This design was run with modified .lib files in place of the original ASAP7 PDK's. Gate delays, capacitances and power were changed (see the excerpt below), so these are not the results of the original ASAP7. The PDK's .lef, .gds and wire RC files are unchanged.

## src/rtl/hdmi_rx_pkg.sv

```systemverilog
// Shared TMDS lane constants: the four DVI/HDMI control-period tokens and the
// word-aligner state encoding (SEARCH=0, LOCKED=1, SLIP=2).
package hdmi_rx_pkg;

  localparam logic [9:0] CTRL_TOK_0 = 10'b1101010100;
  localparam logic [9:0] CTRL_TOK_1 = 10'b0010101011;
  localparam logic [9:0] CTRL_TOK_2 = 10'b0101010100;
  localparam logic [9:0] CTRL_TOK_3 = 10'b1010101011;

  typedef enum logic [1:0] {
    ST_SEARCH = 2'd0,
    ST_LOCKED = 2'd1,
    ST_SLIP   = 2'd2
  } align_state_e;

endpackage

```

## src/rtl/tmds_ctrl_token_det.sv

```systemverilog
// Combinational detector: flags a 10-bit TMDS word that equals one of the
// four control-period tokens.
module tmds_ctrl_token_det
  import hdmi_rx_pkg::*;
(
  input  logic [9:0] i_word,
  output logic       o_is_token
);

  assign o_is_token = (i_word == CTRL_TOK_0) || (i_word == CTRL_TOK_1) ||
                      (i_word == CTRL_TOK_2) || (i_word == CTRL_TOK_3);

endmodule

```

## src/rtl/hdmi_rx_word_align.sv

```systemverilog
// TMDS lane word aligner: hunts bit offsets 0..9 for a run of control tokens,
// holds lock while tokens keep appearing. Define HDMI_RX_ALIGN_DBG_EN for debug ports.
module hdmi_rx_word_align
  import hdmi_rx_pkg::*;
#(
  parameter int TOKEN_RUN  = 8,
  parameter int SEARCH_WIN = 1024,
  parameter int LOSS_WIN   = 2**21
) (
  input  logic       I_parallel_clk,
  input  logic       I_rst,
  input  logic [9:0] I_raw_data,
  output logic [9:0] O_aligned_data,
  output logic       O_locked,
  output logic       O_slip
`ifdef HDMI_RX_ALIGN_DBG_EN
  ,
  output logic [3:0] O_dbg_offset,
  output logic [1:0] O_dbg_state
`endif
);

  // run_cnt must be able to hold TOKEN_RUN itself, hence the +1
  localparam int RUN_W  = $clog2(TOKEN_RUN + 1);
  localparam int WIN_W  = $clog2(SEARCH_WIN);
  localparam int LOSS_W = $clog2(LOSS_WIN);

  localparam logic [RUN_W-1:0]  RUN_MAX   = RUN_W'(TOKEN_RUN);
  localparam logic [WIN_W-1:0]  WIN_LAST  = WIN_W'(SEARCH_WIN - 1);
  localparam logic [LOSS_W-1:0] LOSS_LAST = LOSS_W'(LOSS_WIN - 1);

  align_state_e      r_state, w_state_nxt;
  logic [9:0]        r_raw_d1;
  logic [3:0]        r_offset, w_offset_nxt;
  logic [RUN_W-1:0]  r_run_cnt, w_run_nxt;
  logic [WIN_W-1:0]  r_win_cnt, w_win_nxt;
  logic [LOSS_W-1:0] r_loss_cnt, w_loss_nxt;
  logic [9:0]        r_aligned;
  logic              r_locked;
  logic              r_slip;

  logic [19:0] w_cat;
  logic [19:0] w_shift;
  logic [9:0]  w_win;
  logic        w_is_token;

  // bit 0 is earliest, so the older word sits in the low half
  assign w_cat   = {I_raw_data, r_raw_d1};
  assign w_shift = w_cat >> r_offset;
  assign w_win   = w_shift[9:0];

  tmds_ctrl_token_det u_tok_det (
    .i_word     (w_win),
    .o_is_token (w_is_token)
  );

  always_ff @(posedge I_parallel_clk or posedge I_rst) begin
    if (I_rst) r_state <= ST_SEARCH;
    else       r_state <= w_state_nxt;
  end

  always_comb begin
    w_state_nxt  = r_state;
    w_offset_nxt = r_offset;
    w_run_nxt    = r_run_cnt;
    w_win_nxt    = r_win_cnt;
    w_loss_nxt   = '0;
    case (r_state)
      ST_SEARCH: begin
        // lock takes priority over window expiry
        if (r_run_cnt == RUN_MAX)       w_state_nxt = ST_LOCKED;
        else if (r_win_cnt == WIN_LAST) w_state_nxt = ST_SLIP;
        if (!w_is_token)                w_run_nxt = '0;
        else if (r_run_cnt != RUN_MAX)  w_run_nxt = r_run_cnt + 1'b1;
        if (r_win_cnt != WIN_LAST)      w_win_nxt = r_win_cnt + 1'b1;
      end
      ST_LOCKED: begin
        if (r_loss_cnt == LOSS_LAST) w_state_nxt = ST_SLIP;
        if (w_is_token)                  w_loss_nxt = '0;
        else if (r_loss_cnt != LOSS_LAST) w_loss_nxt = r_loss_cnt + 1'b1;
        else                             w_loss_nxt = r_loss_cnt;
      end
      ST_SLIP: begin
        w_state_nxt  = ST_SEARCH;
        w_offset_nxt = (r_offset == 4'd9) ? 4'd0 : r_offset + 4'd1;
        w_run_nxt    = '0;
        w_win_nxt    = '0;
      end
      default: w_state_nxt = ST_SEARCH;
    endcase
  end

  always_ff @(posedge I_parallel_clk or posedge I_rst) begin
    if (I_rst) begin
      r_raw_d1   <= '0;
      r_offset   <= '0;
      r_run_cnt  <= '0;
      r_win_cnt  <= '0;
      r_loss_cnt <= '0;
      r_aligned  <= '0;
      r_locked   <= 1'b0;
      r_slip     <= 1'b0;
    end else begin
      r_raw_d1   <= I_raw_data;
      r_offset   <= w_offset_nxt;
      r_run_cnt  <= w_run_nxt;
      r_win_cnt  <= w_win_nxt;
      r_loss_cnt <= w_loss_nxt;
      r_aligned  <= w_win;
      // rises one cycle after entering LOCKED, drops as SLIP is entered
      r_locked   <= (r_state == ST_LOCKED) && (w_state_nxt == ST_LOCKED);
      r_slip     <= (w_state_nxt == ST_SLIP);
    end
  end

  assign O_aligned_data = r_aligned;
  assign O_locked       = r_locked;
  assign O_slip         = r_slip;

`ifdef HDMI_RX_ALIGN_DBG_EN
  assign O_dbg_offset = r_offset;
  assign O_dbg_state  = r_state;
`endif

endmodule

```

## config.mk

```make
export PLATFORM = asap7
export DESIGN_NAME = hdmi_rx_word_align
export DESIGN_NICKNAME = d
export VERILOG_FILES = /design/src/rtl/hdmi_rx_pkg.sv /design/src/rtl/tmds_ctrl_token_det.sv /design/src/rtl/hdmi_rx_word_align.sv
export SDC_FILE = /design/constraint.sdc
export NUM_CORES = 1
export LEC_CHECK = 0
export ABC_CLOCK_PERIOD_IN_PS = 350
export BUFFER_PORTS_ARGS = -buffer_cell BUFx4_ASAP7_75t_R
export CAP_MARGIN = 10
export CORE_ASPECT_RATIO = 0.9
export CORE_MARGIN = 0.5
export CORE_UTILIZATION = 40
export CORNER = TC
export DETAILED_ROUTE_END_ITERATION = 8
export PLACE_DENSITY_LB_ADDON = 0.1
export SLEW_MARGIN = 10
export SYNTH_ARGS = -nofsm -noshare
export SYNTH_HDL_FRONTEND = slang
export SYNTH_SLANG_ARGS = --single-unit
export TC_NLDM_LIB_FILES = /design/modified/asap7sc7p5t_AO_RVT_TT_nldm_211120.lib /design/modified/asap7sc7p5t_INVBUF_RVT_TT_nldm_220122.lib /design/modified/asap7sc7p5t_OA_RVT_TT_nldm_211120.lib /design/modified/asap7sc7p5t_SIMPLE_RVT_TT_nldm_211120.lib /design/modified/asap7sc7p5t_SEQ_RVT_TT_nldm_220123.lib
```

## constraint.sdc

```tcl
# times in ps, capacitances in fF
create_clock -name I_parallel_clk -period 350 [get_ports I_parallel_clk]
set_clock_uncertainty 5 [all_clocks]
set_input_delay 52.5 -clock I_parallel_clk [delete_from_list [all_inputs] [get_ports I_parallel_clk]]
set_output_delay 52.5 -clock I_parallel_clk [all_outputs]
set_load 2 [all_outputs]
```

## asap7_excerpts/config.mk

```make
# Excerpt of asap7/config.mk
# A value set with ?= is a default, which the design's own settings replace.
export DONT_USE_CELLS          = *x1p*_ASAP7* *xp*_ASAP7*
export DONT_USE_CELLS          += SDF* ICG*
export IO_PLACER_H             ?= M4
export IO_PLACER_V             ?= M5
export PLACE_DENSITY ?= 0.60
export MIN_ROUTING_LAYER       ?= M2
export MIN_CLK_ROUTING_LAYER   ?= M4
export MAX_ROUTING_LAYER       ?= M7
```

## asap7_excerpts/tech.lef

```lef
# Excerpt of asap7/lef/asap7_tech_1x_201209.lef
LAYER M2
  TYPE ROUTING ;
  DIRECTION HORIZONTAL ;
  WIDTH 0.018 ;
  PITCH 0.045 0.036 ;
END M2
LAYER M3
  TYPE ROUTING ;
  DIRECTION VERTICAL ;
  PITCH 0.036 ;
  WIDTH 0.018 ;
END M3
LAYER M4
  TYPE ROUTING ;
  DIRECTION HORIZONTAL ;
  PITCH 0.048 ;
  WIDTH 0.024 ;
END M4
LAYER M5
  TYPE ROUTING ;
  DIRECTION VERTICAL ;
  PITCH 0.048 ;
  WIDTH 0.024 ;
END M5
LAYER M6
  TYPE ROUTING ;
  DIRECTION HORIZONTAL ;
  PITCH 0.064 ;
  WIDTH 0.032 ;
END M6
LAYER M7
  TYPE ROUTING ;
  DIRECTION VERTICAL ;
  PITCH 0.064 ;
  WIDTH 0.032 ;
  TYPE ROUTING ;
  DIRECTION VERTICAL ;
END M7
# Excerpt of asap7/lef/asap7sc7p5t_28_R_1x_220121a.lef
SITE asap7sc7p5t
  CLASS CORE ;
  SIZE 0.054 BY 0.270 ;
END asap7sc7p5t
```

## asap7_excerpts/setRC.tcl

```tcl
# Excerpt of asap7/setRC.tcl
# Resistance in kohm and capacitance in fF, per um of wire. Final timing uses extracted values instead.
set_layer_rc -layer M2 -resistance 4.62311E-02 -capacitance 1.84542E-01
set_layer_rc -layer M3 -resistance 3.63251E-02 -capacitance 1.53955E-01
set_layer_rc -layer M4 -resistance 2.03083E-02 -capacitance 1.89434E-01
set_layer_rc -layer M5 -resistance 1.93005E-02 -capacitance 1.71593E-01
set_layer_rc -layer M6 -resistance 1.18619E-02 -capacitance 1.76146E-01
set_layer_rc -layer M7 -resistance 1.25311E-02 -capacitance 1.47030E-01
set_wire_rc -signal -resistance 3.23151E-02 -capacitance 1.73323E-01
set_wire_rc -clock -resistance 5.13971E-02 -capacitance 1.44549E-01
```

## asap7_excerpts/modified/cells.lib

```liberty
/* modified .lib (not the original values) */
/* An excerpt, not the whole library; the values are the modified ones that the flow read. It holds,
   for a selection of cell families, the type with the most instances after synthesis (run 1). Some
   cells of the worst setup path after synthesis (run 1) are included. Delay tables are given for
   some arcs of that path, cut to the rows and columns near its slews and loads. Of an arc's
   conditions, only those that set its delay on the path are kept. Further tables are examples, with
   their first few index points only. Units and nominal conditions, the same in each file, are given
   once. Other cells, attributes and tables are omitted. */
/* /design/modified/asap7sc7p5t_AO_RVT_TT_nldm_211120.lib (modified) */
library (asap7sc7p5t_AO_RVT_TT_nldm_211120) {
  delay_model : table_lookup;
  capacitive_load_unit (1,ff);
  leakage_power_unit : "1pW";
  time_unit : "1ps";
  voltage_unit : "1V";
  nom_voltage : 0.7;
  lu_table_template (delay_template_7x7_x1) {
    variable_1 : input_net_transition;
    variable_2 : total_output_net_capacitance;
  }
  cell (AO21x1_ASAP7_75t_R) {
    area : 0.08748;
    leakage_power () {
      value : 166.226;
    }
    pin (Y) {
      direction : output;
      function : "(A1 * A2) + (B)";
      timing () {
        related_pin : "A1";
        timing_sense : positive_unate;
        timing_type : combinational;
        cell_rise (delay_template_7x7_x1) {
          index_1 ("5, 10");
          index_2 ("0.72, 1.44");
          values ( \
            "11.9482, 14.2934", \
            "12.7422, 15.0862" \
          );
        }
      }
    }
    pin (A1) {
      direction : input;
      capacitance : 0.45594;
    }
    pin (A2) {
      direction : input;
      capacitance : 0.467416;
    }
    pin (B) {
      direction : input;
      capacitance : 0.468004;
    }
  }
}
/* /design/modified/asap7sc7p5t_INVBUF_RVT_TT_nldm_220122.lib (modified) */
library (asap7sc7p5t_INVBUF_RVT_TT_nldm_211120) {
  lu_table_template (delay_template_7x7_x1) {
    variable_1 : input_net_transition;
    variable_2 : total_output_net_capacitance;
  }
  cell (BUFx2_ASAP7_75t_R) {
    area : 0.0729;
    leakage_power () {
      value : 248.295;
    }
    pin (Y) {
      direction : output;
      function : "A";
      timing () {
        related_pin : "A";
        timing_sense : positive_unate;
        timing_type : combinational;
        cell_rise (delay_template_7x7_x1) {
          index_1 ("5, 10, 20");
          index_2 ("1.44, 2.88");
          values ( \
            "15.2538, 18.2403", \
            "16.855, 19.7787", \
            "19.7649, 22.7083" \
          );
        }
      }
    }
    pin (A) {
      direction : input;
      capacitance : 0.406052;
    }
  }
  cell (INVx1_ASAP7_75t_R) {
    area : 0.04374;
    leakage_power () {
      value : 101.806;
    }
    pin (Y) {
      direction : output;
      function : "!A";
      timing () {
        related_pin : "A";
        timing_sense : negative_unate;
        timing_type : combinational;
        cell_rise (delay_template_7x7_x1) {
          index_1 ("5, 10, 20");
          index_2 ("0.72, 1.44, 2.88");
          values ( \
            "3.66079, 5.21586, 8.25502", \
            "4.61066, 6.15643, 9.17584", \
            "6.1444, 8.09236, 11.2172" \
          );
        }
      }
    }
    pin (A) {
      direction : input;
      capacitance : 0.452547;
    }
  }
}
/* /design/modified/asap7sc7p5t_OA_RVT_TT_nldm_211120.lib (modified) */
library (asap7sc7p5t_OA_RVT_TT_nldm_211120) {
  lu_table_template (delay_template_7x7_x1) {
    variable_1 : input_net_transition;
    variable_2 : total_output_net_capacitance;
  }
  cell (OA211x2_ASAP7_75t_R) {
    area : 0.11664;
    leakage_power () {
      value : 175.875;
    }
    pin (Y) {
      direction : output;
      function : "(A1 * B * C) + (A2 * B * C)";
      timing () {
        related_pin : "A1";
        timing_sense : positive_unate;
        timing_type : combinational;
        cell_rise (delay_template_7x7_x1) {
          index_1 ("5, 10");
          index_2 ("1.44, 2.88");
          values ( \
            "25.0072, 28.987", \
            "26.3466, 30.3314" \
          );
        }
      }
    }
    pin (A1) {
      direction : input;
      capacitance : 0.483211;
    }
    pin (A2) {
      direction : input;
      capacitance : 0.511739;
    }
    pin (B) {
      direction : input;
      capacitance : 0.389874;
    }
    pin (C) {
      direction : input;
      capacitance : 0.400409;
    }
  }
}
/* /design/modified/asap7sc7p5t_SIMPLE_RVT_TT_nldm_211120.lib (modified) */
library (asap7sc7p5t_SIMPLE_RVT_TT_nldm_211120) {
  lu_table_template (delay_template_7x7_x1) {
    variable_1 : input_net_transition;
    variable_2 : total_output_net_capacitance;
  }
  power_lut_template (power_template_7x7_x1) {
    variable_1 : input_transition_time;
    variable_2 : total_output_net_capacitance;
  }
  cell (AND2x2_ASAP7_75t_R) {
    area : 0.08748;
    leakage_power () {
      value : 160.271;
    }
    pin (Y) {
      direction : output;
      function : "(A * B)";
      timing () {
        related_pin : "A";
        timing_sense : positive_unate;
        timing_type : combinational;
        cell_rise (delay_template_7x7_x1) {
          index_1 ("5, 10, 20");
          index_2 ("1.44, 2.88, 5.76");
          values ( \
            "13.3427, 15.8031, 20.0777", \
            "14.1744, 16.6274, 20.9185", \
            "15.7595, 18.2083, 22.4885" \
          );
        }
      }
      internal_power () {
        related_pin : "B";
        rise_power (power_template_7x7_x1) {
          index_1 ("5, 10, 20");
          index_2 ("1.44, 2.88, 5.76");
          values ( \
            "0.173346, 0.181194, 0.18923", \
            "0.169998, 0.177759, 0.185979", \
            "0.163967, 0.168471, 0.17564" \
          );
        }
      }
    }
    pin (A) {
      direction : input;
      capacitance : 0.492993;
    }
    pin (B) {
      direction : input;
      capacitance : 0.536848;
    }
  }
  cell (NAND2x1_ASAP7_75t_R) {
    area : 0.08748;
    leakage_power () {
      value : 145.064;
    }
    pin (Y) {
      direction : output;
      function : "(!A) + (!B)";
      timing () {
        related_pin : "A";
        timing_sense : negative_unate;
        timing_type : combinational;
        cell_rise (delay_template_7x7_x1) {
          index_1 ("5, 10, 20, 40");
          index_2 ("0.72, 1.44");
          values ( \
            "6.01872, 7.73795", \
            "7.01365, 8.78932", \
            "9.13541, 10.8776", \
            "12.3723, 14.6858" \
          );
        }
      }
    }
    pin (A) {
      direction : input;
      capacitance : 0.871361;
    }
    pin (B) {
      direction : input;
      capacitance : 0.871491;
    }
  }
  cell (NOR2x1_ASAP7_75t_R) {
    area : 0.08748;
    leakage_power () {
      value : 136.224;
    }
    pin (Y) {
      direction : output;
      function : "(!A * !B)";
      timing () {
        related_pin : "B";
        timing_sense : negative_unate;
        timing_type : combinational;
        cell_rise (delay_template_7x7_x1) {
          index_1 ("5, 10, 20");
          index_2 ("0.72, 1.44");
          values ( \
            "5.50735, 7.47914", \
            "6.50801, 8.5287", \
            "8.22619, 10.6029" \
          );
        }
      }
    }
    pin (A) {
      direction : input;
      capacitance : 0.901224;
    }
    pin (B) {
      direction : input;
      capacitance : 0.915462;
    }
  }
  cell (OR2x2_ASAP7_75t_R) {
    area : 0.08748;
    pin (Y) {
      direction : output;
      function : "(A) + (B)";
      timing () {
        related_pin : "B";
        timing_sense : positive_unate;
        timing_type : combinational;
        cell_fall (delay_template_7x7_x1) {
          index_1 ("20, 40");
          index_2 ("1.44, 2.88");
          values ( \
            "18.5788, 20.9073", \
            "22.6209, 24.9845" \
          );
        }
      }
    }
    pin (A) {
      direction : input;
      capacitance : 0.435777;
    }
    pin (B) {
      direction : input;
      capacitance : 0.447857;
    }
  }
  cell (OR3x1_ASAP7_75t_R) {
    area : 0.08748;
    leakage_power () {
      value : 158.058;
    }
    pin (Y) {
      direction : output;
      function : "(A) + (B) + (C)";
    }
    pin (A) {
      direction : input;
      capacitance : 0.508698;
    }
    pin (B) {
      direction : input;
      capacitance : 0.475633;
    }
    pin (C) {
      direction : input;
      capacitance : 0.475879;
    }
  }
  cell (OR4x1_ASAP7_75t_R) {
    area : 0.10206;
    pin (Y) {
      direction : output;
      function : "(A) + (B) + (C) + (D)";
      timing () {
        related_pin : "D";
        timing_sense : positive_unate;
        timing_type : combinational;
        cell_fall (delay_template_7x7_x1) {
          index_1 ("10, 20, 40");
          index_2 ("1.44, 2.88, 5.76");
          values ( \
            "28.3851, 32.8717, 40.3872", \
            "29.6671, 34.1532, 41.664", \
            "31.9793, 36.4427, 43.9512" \
          );
        }
      }
    }
    pin (A) {
      direction : input;
      capacitance : 0.51271;
    }
    pin (B) {
      direction : input;
      capacitance : 0.474595;
    }
    pin (C) {
      direction : input;
      capacitance : 0.471088;
    }
    pin (D) {
      direction : input;
      capacitance : 0.48782;
    }
  }
  cell (OR5x1_ASAP7_75t_R) {
    area : 0.11664;
    pin (Y) {
      direction : output;
      function : "(A) + (B) + (C) + (D) + (E)";
      timing () {
        related_pin : "D";
        timing_sense : positive_unate;
        timing_type : combinational;
        cell_fall (delay_template_7x7_x1) {
          index_1 ("20, 40, 80");
          index_2 ("1.44, 2.88, 5.76");
          values ( \
            "35.6134, 40.563, 48.6265", \
            "38.0359, 42.971, 51.0354", \
            "41.8276, 46.8772, 55.0317" \
          );
        }
      }
    }
    pin (A) {
      direction : input;
      capacitance : 0.444328;
    }
    pin (B) {
      direction : input;
      capacitance : 0.403914;
    }
    pin (C) {
      direction : input;
      capacitance : 0.402485;
    }
    pin (D) {
      direction : input;
      capacitance : 0.403027;
    }
    pin (E) {
      direction : input;
      capacitance : 0.435112;
    }
  }
  cell (TIEHIx1_ASAP7_75t_R) {
    area : 0.04374;
    leakage_power () {
      value : 0.929443;
    }
    pin (H) {
      direction : output;
      function : "1";
    }
  }
  cell (XNOR2x2_ASAP7_75t_R) {
    area : 0.16038;
    leakage_power () {
      value : 496.728;
    }
    pin (Y) {
      direction : output;
      function : "(A * B) + (!A * !B)";
      timing () {
        related_pin : "B";
        timing_sense : negative_unate;
        timing_type : combinational;
        when : "!A";
        cell_fall (delay_template_7x7_x1) {
          index_1 ("5, 10");
          index_2 ("1.44, 2.88, 5.76");
          values ( \
            "29.6927, 32.8719, 38.0408", \
            "30.9834, 34.1332, 39.3068" \
          );
        }
      }
      internal_power () {
        related_pin : "B";
        when : "!A";
        rise_power (power_template_7x7_x1) {
          index_1 ("5, 10, 20");
          index_2 ("1.44, 2.88, 5.76");
          values ( \
            "0.475, 0.482603, 0.490074", \
            "0.47116, 0.478448, 0.485645", \
            "0.465505, 0.472793, 0.480399" \
          );
        }
      }
    }
    pin (A) {
      direction : input;
      capacitance : 0.778124;
    }
    pin (B) {
      direction : input;
      capacitance : 0.752278;
    }
  }
}
/* /design/modified/asap7sc7p5t_SEQ_RVT_TT_nldm_220123.lib (modified) */
library (asap7sc7p5t_SEQ_RVT_TT_nldm_220123) {
  lu_table_template (delay_template_7x7) {
    variable_1 : input_net_transition;
    variable_2 : total_output_net_capacitance;
  }
  power_lut_template (passive_power_template_7x1) {
    variable_1 : input_transition_time;
  }
  cell (DFFASRHQNx1_ASAP7_75t_R) {
    area : 0.37908;
    leakage_power () {
      value : 349.152;
    }
    pin (QN) {
      direction : output;
      function : "IQN";
      timing () {
        related_pin : "CLK";
        timing_sense : non_unate;
        timing_type : rising_edge;
        cell_fall (delay_template_7x7) {
          index_1 ("5, 10");
          index_2 ("1.44, 2.88, 5.76");
          values ( \
            "35.4611, 41.0018, 49.1936", \
            "36.5133, 42.0567, 50.2484" \
          );
        }
      }
    }
    pin (CLK) {
      direction : input;
      capacitance : 0.476786;
      internal_power () {
        when : "(!D * !RESETN * !SETN * !QN)";
        rise_power (passive_power_template_7x1) {
          index_1 ("5, 10, 20");
          values ( \
            "0.18424, 0.182235, 0.178867" \
          );
        }
      }
    }
    pin (D) {
      direction : input;
      capacitance : 0.578529;
    }
    pin (RESETN) {
      direction : input;
      capacitance : 0.761984;
    }
    pin (SETN) {
      direction : input;
      capacitance : 1.11183;
    }
    ff (IQN,IQNN) {
      clear : "!SETN";
      clocked_on : "CLK";
      next_state : "!D";
      preset : "!RESETN";
    }
  }
}
```

The following results are with the modified .lib, not the original.
== Use of the excerpt's cells after synthesis (run 1) ==
Cells by type
  DFFASRHQNx1: count 62, total area 23.503 um^2
  INVx1: count 37, total area 1.618 um^2
  AND2x2: count 29, total area 2.537 um^2
  AO21x1: count 23, total area 2.012 um^2
  NAND2x1: count 22, total area 1.925 um^2
  NOR2x1: count 20, total area 1.750 um^2
  OR3x1: count 17, total area 1.487 um^2
  XNOR2x2: count 16, total area 2.566 um^2
  BUFx2: count 14, total area 1.021 um^2
  OA211x2: count 12, total area 1.400 um^2
  OR2x2: count 12, total area 1.050 um^2
  OR5x1: count 5, total area 0.583 um^2
  OR4x1: count 4, total area 0.408 um^2
  TIEHIx1: count 1, total area 0.044 um^2
  types not in the excerpt (24): count 104, total area 13.035 um^2
  total: count 378, total area 54.937 um^2

== Slew, load and delay along the worst setup path after synthesis (run 1) ==
No wires, ideal clock.
Start of the path
  path type: flip-flop to flip-flop
  clock arrival at the launching flip-flop: 0.0 ps
Arcs
  DFFASRHQNx1: arc CLK -> QN, edge in and out rise -> fall, input transition 0.0 ps, fanout 5, output load 3.27 fF, arc delay 41.0 ps
  OR5x1: arc A -> Y, edge in and out fall -> fall, input transition 24.8 ps, fanout 4, output load 2.52 fF, arc delay 34.6 ps
  OR5x1: arc E -> Y, edge in and out fall -> fall, input transition 19.8 ps, fanout 7, output load 3.57 fF, arc delay 42.8 ps
  OR5x1: arc D -> Y, edge in and out fall -> fall, input transition 24.4 ps, fanout 5, output load 3.10 fF, arc delay 41.7 ps
  OR4x1: arc D -> Y, edge in and out fall -> fall, input transition 22.4 ps, fanout 4, output load 3.53 fF, arc delay 36.1 ps
  OR2x2: arc B -> Y, edge in and out fall -> fall, input transition 22.3 ps, fanout 4, output load 2.44 fF, arc delay 20.7 ps
  NAND2x1: arc A -> Y, edge in and out fall -> rise, input transition 10.0 ps, fanout 1, output load 0.75 fF, arc delay 7.1 ps
  XNOR2x2: arc B -> Y, edge in and out rise -> fall, input transition 8.0 ps, fanout 1, output load 0.91 fF, arc delay 29.3 ps
  NOR2x1: arc B -> Y, edge in and out fall -> rise, input transition 8.9 ps, fanout 1, output load 0.58 fF, arc delay 5.9 ps
At the end point
  data arrival time: 259.3 ps
  data required time: 333.7 ps
  slack: 74.4 ps

The following results are with the modified .lib, not the original.
==> summary.txt, run 1 <==
Clocking
  • # Post-CTS Setup Buffers: 0
  • Latest clock arrival within the worst-skew pair: 54 ps
  • H-tree depth: 3
  • CTS clk-pin slew, worst paths: 20 ps
  • CTS resizes: 0
  • Clock sinks: 62
  • CTS root buf: BUFx4
  • Clk buf depth: 2
  • CTS tree: built
  • Num CTS Buffers: 9
  • Post-CTS Hold Fix Bufs: 0

Floorplanning
  • Row count: 41
  • Die ar.: 162 sq um
  • Core area: 136 sq um
  • Initial core utilization: 40.3%
  • Die Height: 12.1 um
  • Die Wd: 13.4 um
  • IO Count: 24

Logic synthesis
  • Syn Inst Count: 378
  • Flops & latches, synth: 62
  • Synthesized area: 54.9 sq um
  • Seq/Total Area, Yosys: 42.8%
  • YS warnings: 1
  • Cell variety after synth: 38
  • Syn Area/Cell: 0.145 sq um

Timing
  • Max_slew headroom: 64.6%
  • Period minus WS final: 318 ps
  • Final period utilization: 90.9%
  • Peak Freq: 3140 MHz
  • Final hold vios: 0
  • Setup repair after global routing missed its margin: false
  • Max Transition Viols Final: 0
  • Measured slew at the worst slew-check pin: 113 ps
  • Final setup TNS: 0 ps
  • Final setup viols: 0

Job
  • Max-Cap Viols: 0

Route
  • DR vias: 3626
  • Post-DR vias/cell: 6.65
  • DRC viols: 0
  • Initial DRT Pass Iterations: 4
  • ANT nets after route: 0
  • Drt total wl: 952 um
  • 1st-iter DRT viols: 83
  • Wirelength per Cell: 1.75 um

Setup path
  • CP max stage cell: DFFASRHQNx1
  • CP Max Fanout: 21
  • Required time of the worst setup path: 386 ps
  • CP max stage delay: 59 ps
  • CP Capture Type: register
  • Worst path cell trace: BUFx3, NAND2x1, OA211x2, AO21x1, AO211x2, OA211x2, AND4x1, AO221x1, BUFx3, AOI211x1
  • Worst Path Class, Setup: register to register
  • WP data arrival: 354 ps
  • CP startpoint kind: register

Final layout
  • Share of layout cells above drive strength 1: 30.5%
  • N_diodes: 0
  • Final nets: 470
  • Most frequent cells in the layout: 62 x DFFASRHQNx1, 62 x TIEHIx1, 37 x INVx1
  • Number of fill cells: 695
  • Area delta synth->final: 16.3%
  • Finished Layout Cells: 545

Global routing
  • First-pass GRT wire length: 1580 um
  • Vias in the first global route: 3279
  • GRT Total Usage: 7.70%
  • Largest net degree at the start of global routing: 63
  • Remaining global-route overflow: 0

Pwr
  • P_leak: 68.1 nW
  • Worst vdd ir: 0.00207 V
  • Pwr dens: 5320 nW/um^2

Placement
  • # placed instances: 529
  • Post-DP HPWL: 675 um
  • GP Congestion: 0.558
  • Port Buf Inserts: 23

Hold path
  • Hold WC Path Type: input port to register

Run status
  • Outcome: completed
==> critical path, delay by kind of cell, from the launching register on <==
family                 cells  cell delay (ps)
AOI/OAI and AO/OA          6              139
buffers and inverters      2               72
DFF                        1               59
and+or+nand+nor            2               23
==> routing by layer <==
| metal | vias up | routed length, um | track usage (%) |
|---|---|---|---|
| M7 | - | 0 | 0 |
| M6 | 0 | 0 | 0 |
| M5 | 0 | 18 | 2.45 |
| M4 | 17 | 59 | 2.57 |
| M3 | 146 | 418 | 13.3 |
| M2 | 2064 | 455 | 20.1 |
| M1 | 1399 | - | - |
==> logic make-up after synthesis <==
| kind of cell | synth area share, % |
|---|---|
| AOI/OAI and AO/OA | 22.3 |
| xor gates and xnor gates | 5.28 |
| buffers and inverters | 7.40 |
| DFF | 42.8 |
| other | 0.0796 |
| and+or+nand+nor | 22.1 |
==> flip-flops by register name (all words and copies together), names as in the netlist <==
signal	count
O_aligned_data	10
O_locked	1
O_slip	1
r_loss_cnt	21
r_offset	4
r_raw_d1	10
r_run_cnt	4
r_state	1
r_win_cnt	10
==> cell usage after synthesis, drive strengths merged <==
cell type	number	area share [%]
XNOR2	17	5.0
OR4	4	0.74
OR5	5	1.1
AND4	4	0.74
AO211	4	1.7
AND3	15	2.4
OA222	1	0.32
OA21	12	2.2
INV	40	3.3
AND2	29	4.6
AOI211	4	1.3
AOI21	14	3.0
AO22	7	1.7
XOR2	1	0.29
OA33	2	0.53
OR2	12	1.9
NAND2	22	3.5
TIEHI	1	0.080
AO32	7	1.5
AO221	1	0.27
AO31	2	0.85
AO21	23	3.7
OAI21	12	2.5
AND5	2	0.42
BUF	22	4.1
NOR3	2	0.58
OR3	17	2.7
OA211	12	2.5
DFFASRHQN	62	43
NOR2	21	3.5
AOI22	1	0.27
==> power by group <==
part	internal [mW]	switching (mW)	total, mW
Sequential	0.0937	0.00130	0.0951
Combinational	0.0129	0.0208	0.0338
Clock	0.131	0.0802	0.211
==> cell type report <==
class	instances	area [sq um]	area share [%]
multi-input cells	253	27.3	42.8
repair buffers	30	3.02	4.72
flip-flops and latches	62	23.5	36.8
clock buffers	14	2.76	4.31
tie cells	62	2.71	4.24
clock inverters	2	0.394	0.616
inverters	40	1.79	2.81
well taps	82	2.39	3.74
==> metrics by stage <==
stage / worst slack [ps] / power, mW / hold WS, ps / utilization [%] / instance area, sq um
floorplan: 74.4 / 0.122 / 26.9 / - / 57.6
global placement: 38.1 / 0.131 / 27.7 / 44.6 / 60.7
detailed placement: 34.6 / 0.131 / 28.7 / 44.6 / 60.7
CTS: 36.8 / 0.344 / 3.03 / 46.9 / 63.9
global route: 24.5 / 0.354 / 0.662 / 46.9 / 63.9
finish: 32.0 / 0.340 / 5.18 / 46.9 / 63.9
==> path summary, 6_finish.rpt <==
kind | from | to | slack, ps | cells past startpoint
setup / recovery | r_offset[0]$_DFFE_PP0P_ | r_loss_cnt[19]$_DFFE_PP0P_ | 32 | 10
hold / removal | I_raw_data[3] | r_raw_d1[3]$_DFF_PP0_ | 5 | 1
setup reg to reg | r_offset[0]$_DFFE_PP0P_ | r_loss_cnt[19]$_DFFE_PP0P_ | 32 | 10
hold reg to reg | r_win_cnt[8]$_DFFE_PP0P_ | r_win_cnt[8]$_DFFE_PP0P_ | 28 | 1
max in group asynchronous | I_rst | r_raw_d1[6]$_DFF_PP0_ | 271 | 3
min in group asynchronous | I_rst | r_loss_cnt[6]$_DFFE_PP0P_ | 32 | 3
(Power assumes the default switching activity.)
==> inputs of run 2 (changes only) <==
ABC_AREA = 1   (was default)
The following results are with the modified .lib, not the original.
==> run 2 against run 1 <==
Hold slack improved by 0.25 ps. Worst setup slack improved by 25 ps. Clock-buffer cell count increased by 1. Synthesized cell count increased by 49%. Non-clock buffer count increased by 1. Combinational power increased by 48%. Via count increased by 30%. Die area increased by 38%. Sequential share of layout area decreased by 9.3 points. Register-to-register slack improved by 25 ps. Area after synthesis increased by 41%.
==> summary.txt, run 2 <==
Final layout
  • Share of layout cells above drive strength 1: 18.2% (-12 points)
  • Largest register FFs: 21 (unchanged)
  • Area delta synth->final: 10.1%
  • Commonest non-fill, non-tap cell in the layout: NAND2x1
  • Most frequent cells in the layout: 142 x NAND2x1, 80 x NAND3x1, 69 x INVx1
  • Reg with most FFs: r_loss_cnt
  • Multi-input combinational cell area: 47.4 sq um (+73%)
  • FF+latch area: 23.5 sq um (unchanged)
  • Number of fill cells: 1003 (+44%)
  • N_diodes: 0 (unchanged)
  • Final nets: 655 (+39%)

Logic synthesis
  • Largest family of logic cells by synthesized area: simple AND/OR/NAND/NOR gates
  • YS warnings: 1 (unchanged)
  • Xor/xnor share of the synthesized area: 4.75% (-0.53 points)
  • Main synth FF type: DFFASRHQNx1
  • Async SR Flop Fraction: 100% (unchanged)
  • Cell variety after synth: 35 (-7.9%)
  • Flops & latches, synth: 62 (unchanged)
  • Synth top area share: 30.2% (-13 points)
  • Most common cell in the netlist: NAND2x1
  • Adder-Cell Fraction of Synth Area: 0% (unchanged)
  • Largest area contributor in the netlist: DFFASRHQNx1
  • Syn Inst Count: 565 (+49%)
  • Simple-gate share of the synthesized area: 46.3% (+24 points)
  • Synth cell count leaders: 142 x NAND2x1, 80 x NAND3x1, 69 x INVx1
  • Seq/Total Area, Yosys: 30.2% (-13 points)
  • Top post-synthesis cells by area: DFFASRHQNx1 30%, NAND3x1 17%, NAND2x1 16%
  • Syn Area/Cell: 0.138 sq um (-5.4%)
  • Compound-Gate Fraction of Synth Area: 9.96% (-12 points)
  • Synthesized area: 77.7 sq um (+41%)

Placement
  • Post-DP HPWL: 1070 um (+58%)
  • Port Buf Inserts: 23 (unchanged)
  • GP Congestion: 0.550 (-1.4%)

Route
  • Initial DRT Pass Iterations: 3 (-1)
  • DR vias: 4706 (+30%)
  • M3 Wirelength: 657 um (+57%)
  • 1st-iter DRT viols: 68 (-18%)
  • Drt total wl: 1380 um (+45%)
  • Post-DR vias/cell: 6.33 (-4.9%)
  • Wirelength per Cell: 1.85 um (+6.0%)
  • DRC viols: 0 (unchanged)
  • ANT nets after route: 0 (unchanged)
  • Wl on M2: 623 um (+37%)
  • DR WL M4: 77 um (+31%)

Floorplanning
  • Initial core utilization: 41.0% (+0.67 points)
  • Die Wd: 15.7 um (+18%)
  • IO Count: 24 (unchanged)
  • Die ar.: 223 sq um (+38%)
  • Die Height: 14.2 um (+17%)
  • Core area: 190 sq um (+39%)
  • Row count: 48 (+17%)

Pwr
  • Overall power: 335 uW (-1.4%)
  • Pwr dens: 3920 nW/um^2 (-26%)
  • Worst vdd ir: 0.00172 V (-17%)
  • P_leak: 96.2 nW (+41%)

Setup path
  • CP Capture Type: register
  • Required time of the worst setup path: 388 ps (+2 ps)
  • Worst path cell trace: INVx1, OAI21x1, AOI21x1, AOI21x1, NAND2x1, NOR2x1, NAND3x2, NAND2x2, OR3x1, NAND2x2
  • WP data arrival: 331 ps (-23 ps)
  • CP max stage cell: DFFASRHQNx1
  • CP max stage delay: 68 ps (+9 ps)
  • CP startpoint kind: register
  • CP Max Fanout: 19 (-9.5%)
  • Worst Path Class, Setup: register to register
  • Bufs and invs on worst path: 1 (-1)
  • Top Family by Delay on Critical Path: simple AND/OR/NAND/NOR gates

Timing
  • Measured slew at the worst slew-check pin: 104 ps (-8.91 ps)
  • Max Transition Viols Final: 0 (unchanged)
  • Final period utilization: 83.8% (-7.1 points)
  • Peak Freq: 3410 MHz (+8.5%)
  • Final setup viols: 0 (unchanged)
  • Period minus WS final: 293 ps (-24.9 ps)
  • Final hold vios: 0 (unchanged)
  • Max_slew headroom: 67.4% (+2.8 points)
  • Setup repair after global routing missed its margin: false
  • Final setup TNS: 0 ps (unchanged)

Clocking
  • CTS tree: built
  • CTS clk-pin slew, worst paths: 20 ps (about the same)
  • CTS resizes: 0 (unchanged)
  • Num CTS Buffers: 9 (unchanged)
  • CTS root buf: BUFx4
  • Latest clock arrival within the worst-skew pair: 54 ps (about the same)
  • H-tree depth: 3 (unchanged)
  • Clock sinks: 62 (unchanged)
  • Clk buf depth: 2 (unchanged)
  • # Post-CTS Setup Buffers: 0 (unchanged)
  • Post-CTS Hold Fix Bufs: 0 (unchanged)

Global routing
  • GRT Total Usage: 8.07% (+0.36 points)
  • Remaining global-route overflow: 0 (unchanged)
  • First-pass GRT wire length: 2230 um (+41%)
  • Vias in the first global route: 4410 (+34%)
  • Largest net degree at the start of global routing: 43 (-32%)

Job
  • Max-Cap Viols: 0 (unchanged)

Run status
  • Outcome: completed

Hold path
  • Hold WC Path Type: input port to register
[run 2: power breakdown]
group | switching, mW | internal, mW
clock network | 0.0770 | 0.112
logic | 0.0341 | 0.0158
registers | 0.00190 | 0.0938
[run 2: through the flow]
| step | instances | cell area [sq um] | util, % | setup slack (ps) | hold WS (ps) |
|---|---|---|---|---|---|
| detailed placement | 728 | 83.0 | 43.8 | 57.1 | 35.7 |
| finish | 744 | 85.6 | 45.1 | 56.8 | 5.43 |
| CTS | 744 | 85.6 | 45.1 | 56.9 | 2.87 |
| floorplan | 626 | 80.4 | - | 119 | 34.0 |
| global route | 744 | 85.6 | 45.1 | 41.5 | 1.52 |
| global placement | 728 | 83.0 | 43.8 | 59.9 | 35.4 |
[run 2: kinds of logic (layout without fill, tap and decap cells)]
logic type,count (synthesis),in the layout
xor gates and xnor gates,23,23
buffers and inverters,99,121
and+or+nand+nor,318,318
DFF,62,62
other,1,62
AOI/OAI and AO/OA,62,62
[run 2: worst paths after layout]
path,slack (ps),startpoint,depth (start not counted),endpoint
min in group asynchronous,28,I_rst,2,r_loss_cnt[8]$_DFFE_PP0P_
min reg2reg,35,r_win_cnt[5]$_DFFE_PP0P_,3,r_win_cnt[5]$_DFFE_PP0P_
max,57,r_offset[3]$_DFFE_PP0P_,10,r_loss_cnt[14]$_DFFE_PP0P_
max reg2reg,57,r_offset[3]$_DFFE_PP0P_,10,r_loss_cnt[14]$_DFFE_PP0P_
min,5,I_raw_data[7],1,r_raw_d1[7]$_DFF_PP0_
max in group asynchronous,230,I_rst,3,r_raw_d1[0]$_DFF_PP0_
[run 2: layout make-up]
class,count,area share [%]
tie,62,3.17
clock buffer,15,2.91
timing repair buffer,31,3.76
clock inverter,1,0.0852
tap,96,3.27
inverter,74,3.95
multi-input combinational,403,55.4
sequential,62,27.5
[run 2: per-layer routing]
| layer | GRT usage (%) | share of wire, % | vias up |
|---|---|---|---|
| M1 | - | - | 1886 |
| M2 | 20.4 | 45 | 2651 |
| M3 | 15.3 | 48 | 147 |
| M4 | 2.07 | 5.6 | 22 |
| M5 | 1.58 | 1.4 | 0 |
| M6 | 0 | 0 | 0 |
| M7 | 0 | 0 | - |
==> inputs of run 3 (changes only) <==
ABC_CLOCK_PERIOD_IN_PS = 275   (was 350)
clock period = 275 ps   (was 350 ps; I/O delays follow)
The following results are with the modified .lib, not the original.
==> run 3 against run 2 <==
Non-clock buffer count increased by 14. Via count increased by 4.6%. First-iteration DRC count increased by 13%. Sequential share of layout area decreased by 0.28 points. Fmax increased by 13%. Sequential power increased by 27%. Sequential cell count unchanged. Routed wire length increased by 2.9%. Register-to-register slack got worse by 41 ps. Clock power about the same. Clock-buffer cell count decreased by 4.
==> summary.txt, run 3 (synthesized netlist as in run 2, its figures left out) <==
Pwr
  • Sequential power share: 32.1% (+3.5 points)
  • Logic pwr share: 17.5% (+2.6 points)
  • Overall power: 379 uW (+13%)
  • Clock network power share: 50.4% (-6.1 points)
  • Pint: 229 uW (+3.1%)
  • P_leak: 96.8 nW (+0.64%)
  • Pwr dens: 4380 nW/um^2 (+12%)
  • Sw frac: 39.5% (+5.8 points)
  • Switching Power: 150 uW (+33%)
  • Worst vdd ir: 0.00205 V (+20%)

Clocking
  • CTS resizes: 0 (unchanged)
  • Num CTS Buffers: 9 (unchanged)
  • Post-CTS Hold Fix Bufs: 10 (+10)
  • CTS clk-pin slew, worst paths: 20 ps (about the same)
  • # Post-CTS Setup Buffers: 0 (unchanged)
  • H-tree depth: 3 (unchanged)
  • CTS tree: built
  • CTS root buf: BUFx4
  • Latest clock arrival within the worst-skew pair: 54 ps (about the same)
  • Clk buf depth: 2 (unchanged)
  • Clock sinks: 62 (unchanged)

Route
  • Drt total wl: 1420 um (+2.9%)
  • 1st-iter DRT viols: 77 (+13%)
  • Post-DR vias/cell: 6.50 (+2.7%)
  • Initial DRT Pass Iterations: 3 (unchanged)
  • DRC viols: 0 (unchanged)
  • Wirelength per Cell: 1.87 um (+1.0%)
  • DR vias: 4924 (+4.6%)
  • ANT nets after route: 0 (unchanged)

Final layout
  • N_diodes: 0 (unchanged)
  • Area delta synth->final: 11.3%
  • FF+latch area: 23.5 sq um (unchanged)
  • Share of layout cells above drive strength 1: 19.9% (+1.7 points)
  • Finished Cell Area: 86.5 sq um (+1.0%)
  • Number of fill cells: 951 (-5.2%)
  • Reg with most FFs: r_loss_cnt
  • Finished Layout Cells: 758 (+1.9%)
  • Commonest non-fill, non-tap cell in the layout: NAND2x1
  • Most frequent cells in the layout: 142 x NAND2x1, 80 x NAND3x1, 69 x INVx1
  • Largest register FFs: 21 (unchanged)
  • Final nets: 669 (+2.1%)
  • Multi-input combinational cell area: 47.4 sq um (unchanged)
  • Post-layout util: 45.6% (+0.46 points)

Hold path
  • Hold WC Path Type: input port to register

Global routing
  • Vias in the first global route: 4458 (+1.1%)
  • M2 usage: 21.0% (+0.60 points)
  • GRT Total Usage: 8.25% (+0.18 points)
  • M4 GRT Util: 2.13% (+0.053 points)
  • GRT busiest layer: M2
  • Remaining global-route overflow: 0 (unchanged)
  • Global Route M3 Usage: 15.5% (+0.25 points)
  • Largest net degree at the start of global routing: 28 (-35%)
  • First-pass GRT wire length: 2280 um (+2.3%)

Setup path
  • CP Max Fanout: 12 (-7)
  • Worst path cell trace: BUFx3, NAND2x1, NAND2x1, NAND2x1, NAND2x1, AOI22x1, NAND2x2, INVx1, NOR2x2, NAND3x2, NAND2x2, OR3x1, NAND2x2
  • CP max stage delay: 47 ps (-21 ps)
  • CP Capture Type: register
  • Worst Path Class, Setup: register to register
  • Required time of the worst setup path: 313 ps (-75 ps)
  • CP max stage cell: DFFASRHQNx1
  • Critical Path Most Common Cell: NAND2x1
  • WP data arrival: 298 ps (-33 ps)
  • CP startpoint kind: register

Timing
  • Max Transition Viols Final: 0 (unchanged)
  • Setup repair after global routing missed its margin: false
  • Peak Freq: 3850 MHz (+13%)
  • Period minus WS final: 259 ps (-33.7 ps)
  • Final setup TNS: 0 ps (unchanged)
  • Measured slew at the worst slew-check pin: 111 ps (+6.36 ps)
  • Max_slew headroom: 65.4% (-2.0 points)
  • Final hold vios: 0 (unchanged)
  • Final period utilization: 94.4% (+11 points)
  • Final setup viols: 0 (unchanged)

Floorplanning
  • Initial core utilization: 41.0% (unchanged)
  • Die Wd: 15.7 um (unchanged)
  • Die ar.: 223 sq um (unchanged)
  • Row count: 48 (unchanged)
  • Core area: 190 sq um (unchanged)
  • Die Height: 14.2 um (unchanged)
  • IO Count: 24 (unchanged)

Run status
  • Outcome: completed

Placement
  • # placed instances: 732 (+0.55%)
  • Port Buf Inserts: 23 (unchanged)
  • Post-DP HPWL: 1110 um (+3.6%)
  • Placed cell area: 83.4 sq um (+0.49%)
  • GP Congestion: 0.563 (+2.3%)

Job
  • Max-Cap Viols: 0 (unchanged)
[run 3: cell count changes in the layout (fill, tap and decap cells not counted)]
cell          before  now
BUFx2              0   10
BUFx24             2    1
BUFx3              6    9
CKINVDCx5p33       0    2
BUFx10             3    0
INVx3              4    6
BUFx6f             3    4
[run 3: power by group through the flow]
stage,registers (mW),clock network [mW],logic (mW)
finish,0.122,0.191,0.0663
global route,0.122,0.205,0.0704
CTS,0.122,0.196,0.0667
detailed placement,0.125,0,0.0648
global placement,0.125,0,0.0645
floorplan,0.125,0,0.0494
[run 3: routing by layer]
metal  part of all wire, %  up-vias  wire [um]
M7                       0        -          0
M6                       0        0          0
M5                     1.3        0         18
M4                     6.6       24         94
M3                      47      203        673
M2                      45     2783        631
M1                       -     1914          -
[run 3: area by class of cell]
class                           instances  area share (%)
Multi-Input combinational cell        403            54.8
Sequential cell                        62            27.2
Timing Repair Buffer                   45            5.04
Inverter                               74            3.91
Tap cell                               96            3.24
Tie cell                               62            3.14
Clock buffer                           11            1.67
Clock inverter                          5           0.995
[run 3: worst max-delay path, delay by kind of cell (launching register included)]
family	cells	cell delay (ps)
AO/OA/AOI/OAI	1	12
flip-flops	1	47
buffers and inverters	2	47
AND/OR/NAND/NOR	10	129
[run 3: through the flow]
stage | worst slack (ps) | hold slack (ps)
after global placement | 22.5 | 35.2
after global routing | 6.56 | 4.35
after floorplan | 44.2 | 29.9
final | 15.5 | 8.98
after CTS | 17.1 | 6.84
after detailed placement | 18.8 | 35.9
[run 3: final timing paths]
kind	startpoint	to	slack, ps	cells after the start
worst max-delay path	r_offset[0]$_DFFE_PP0P_	r_loss_cnt[15]$_DFFE_PP0P_	16	13
worst min-delay path	I_raw_data[9]	r_raw_d1[9]$_DFF_PP0_	9	2
worst max register to register	r_offset[0]$_DFFE_PP0P_	r_loss_cnt[15]$_DFFE_PP0P_	16	13
worst min register to register	r_run_cnt[3]$_DFFE_PP0P_	r_run_cnt[3]$_DFFE_PP0P_	36	3
max in group asynchronous	I_rst	r_win_cnt[0]$_DFFE_PP0P_	171	3
min in group asynchronous	I_rst	r_loss_cnt[10]$_DFFE_PP0P_	20	2
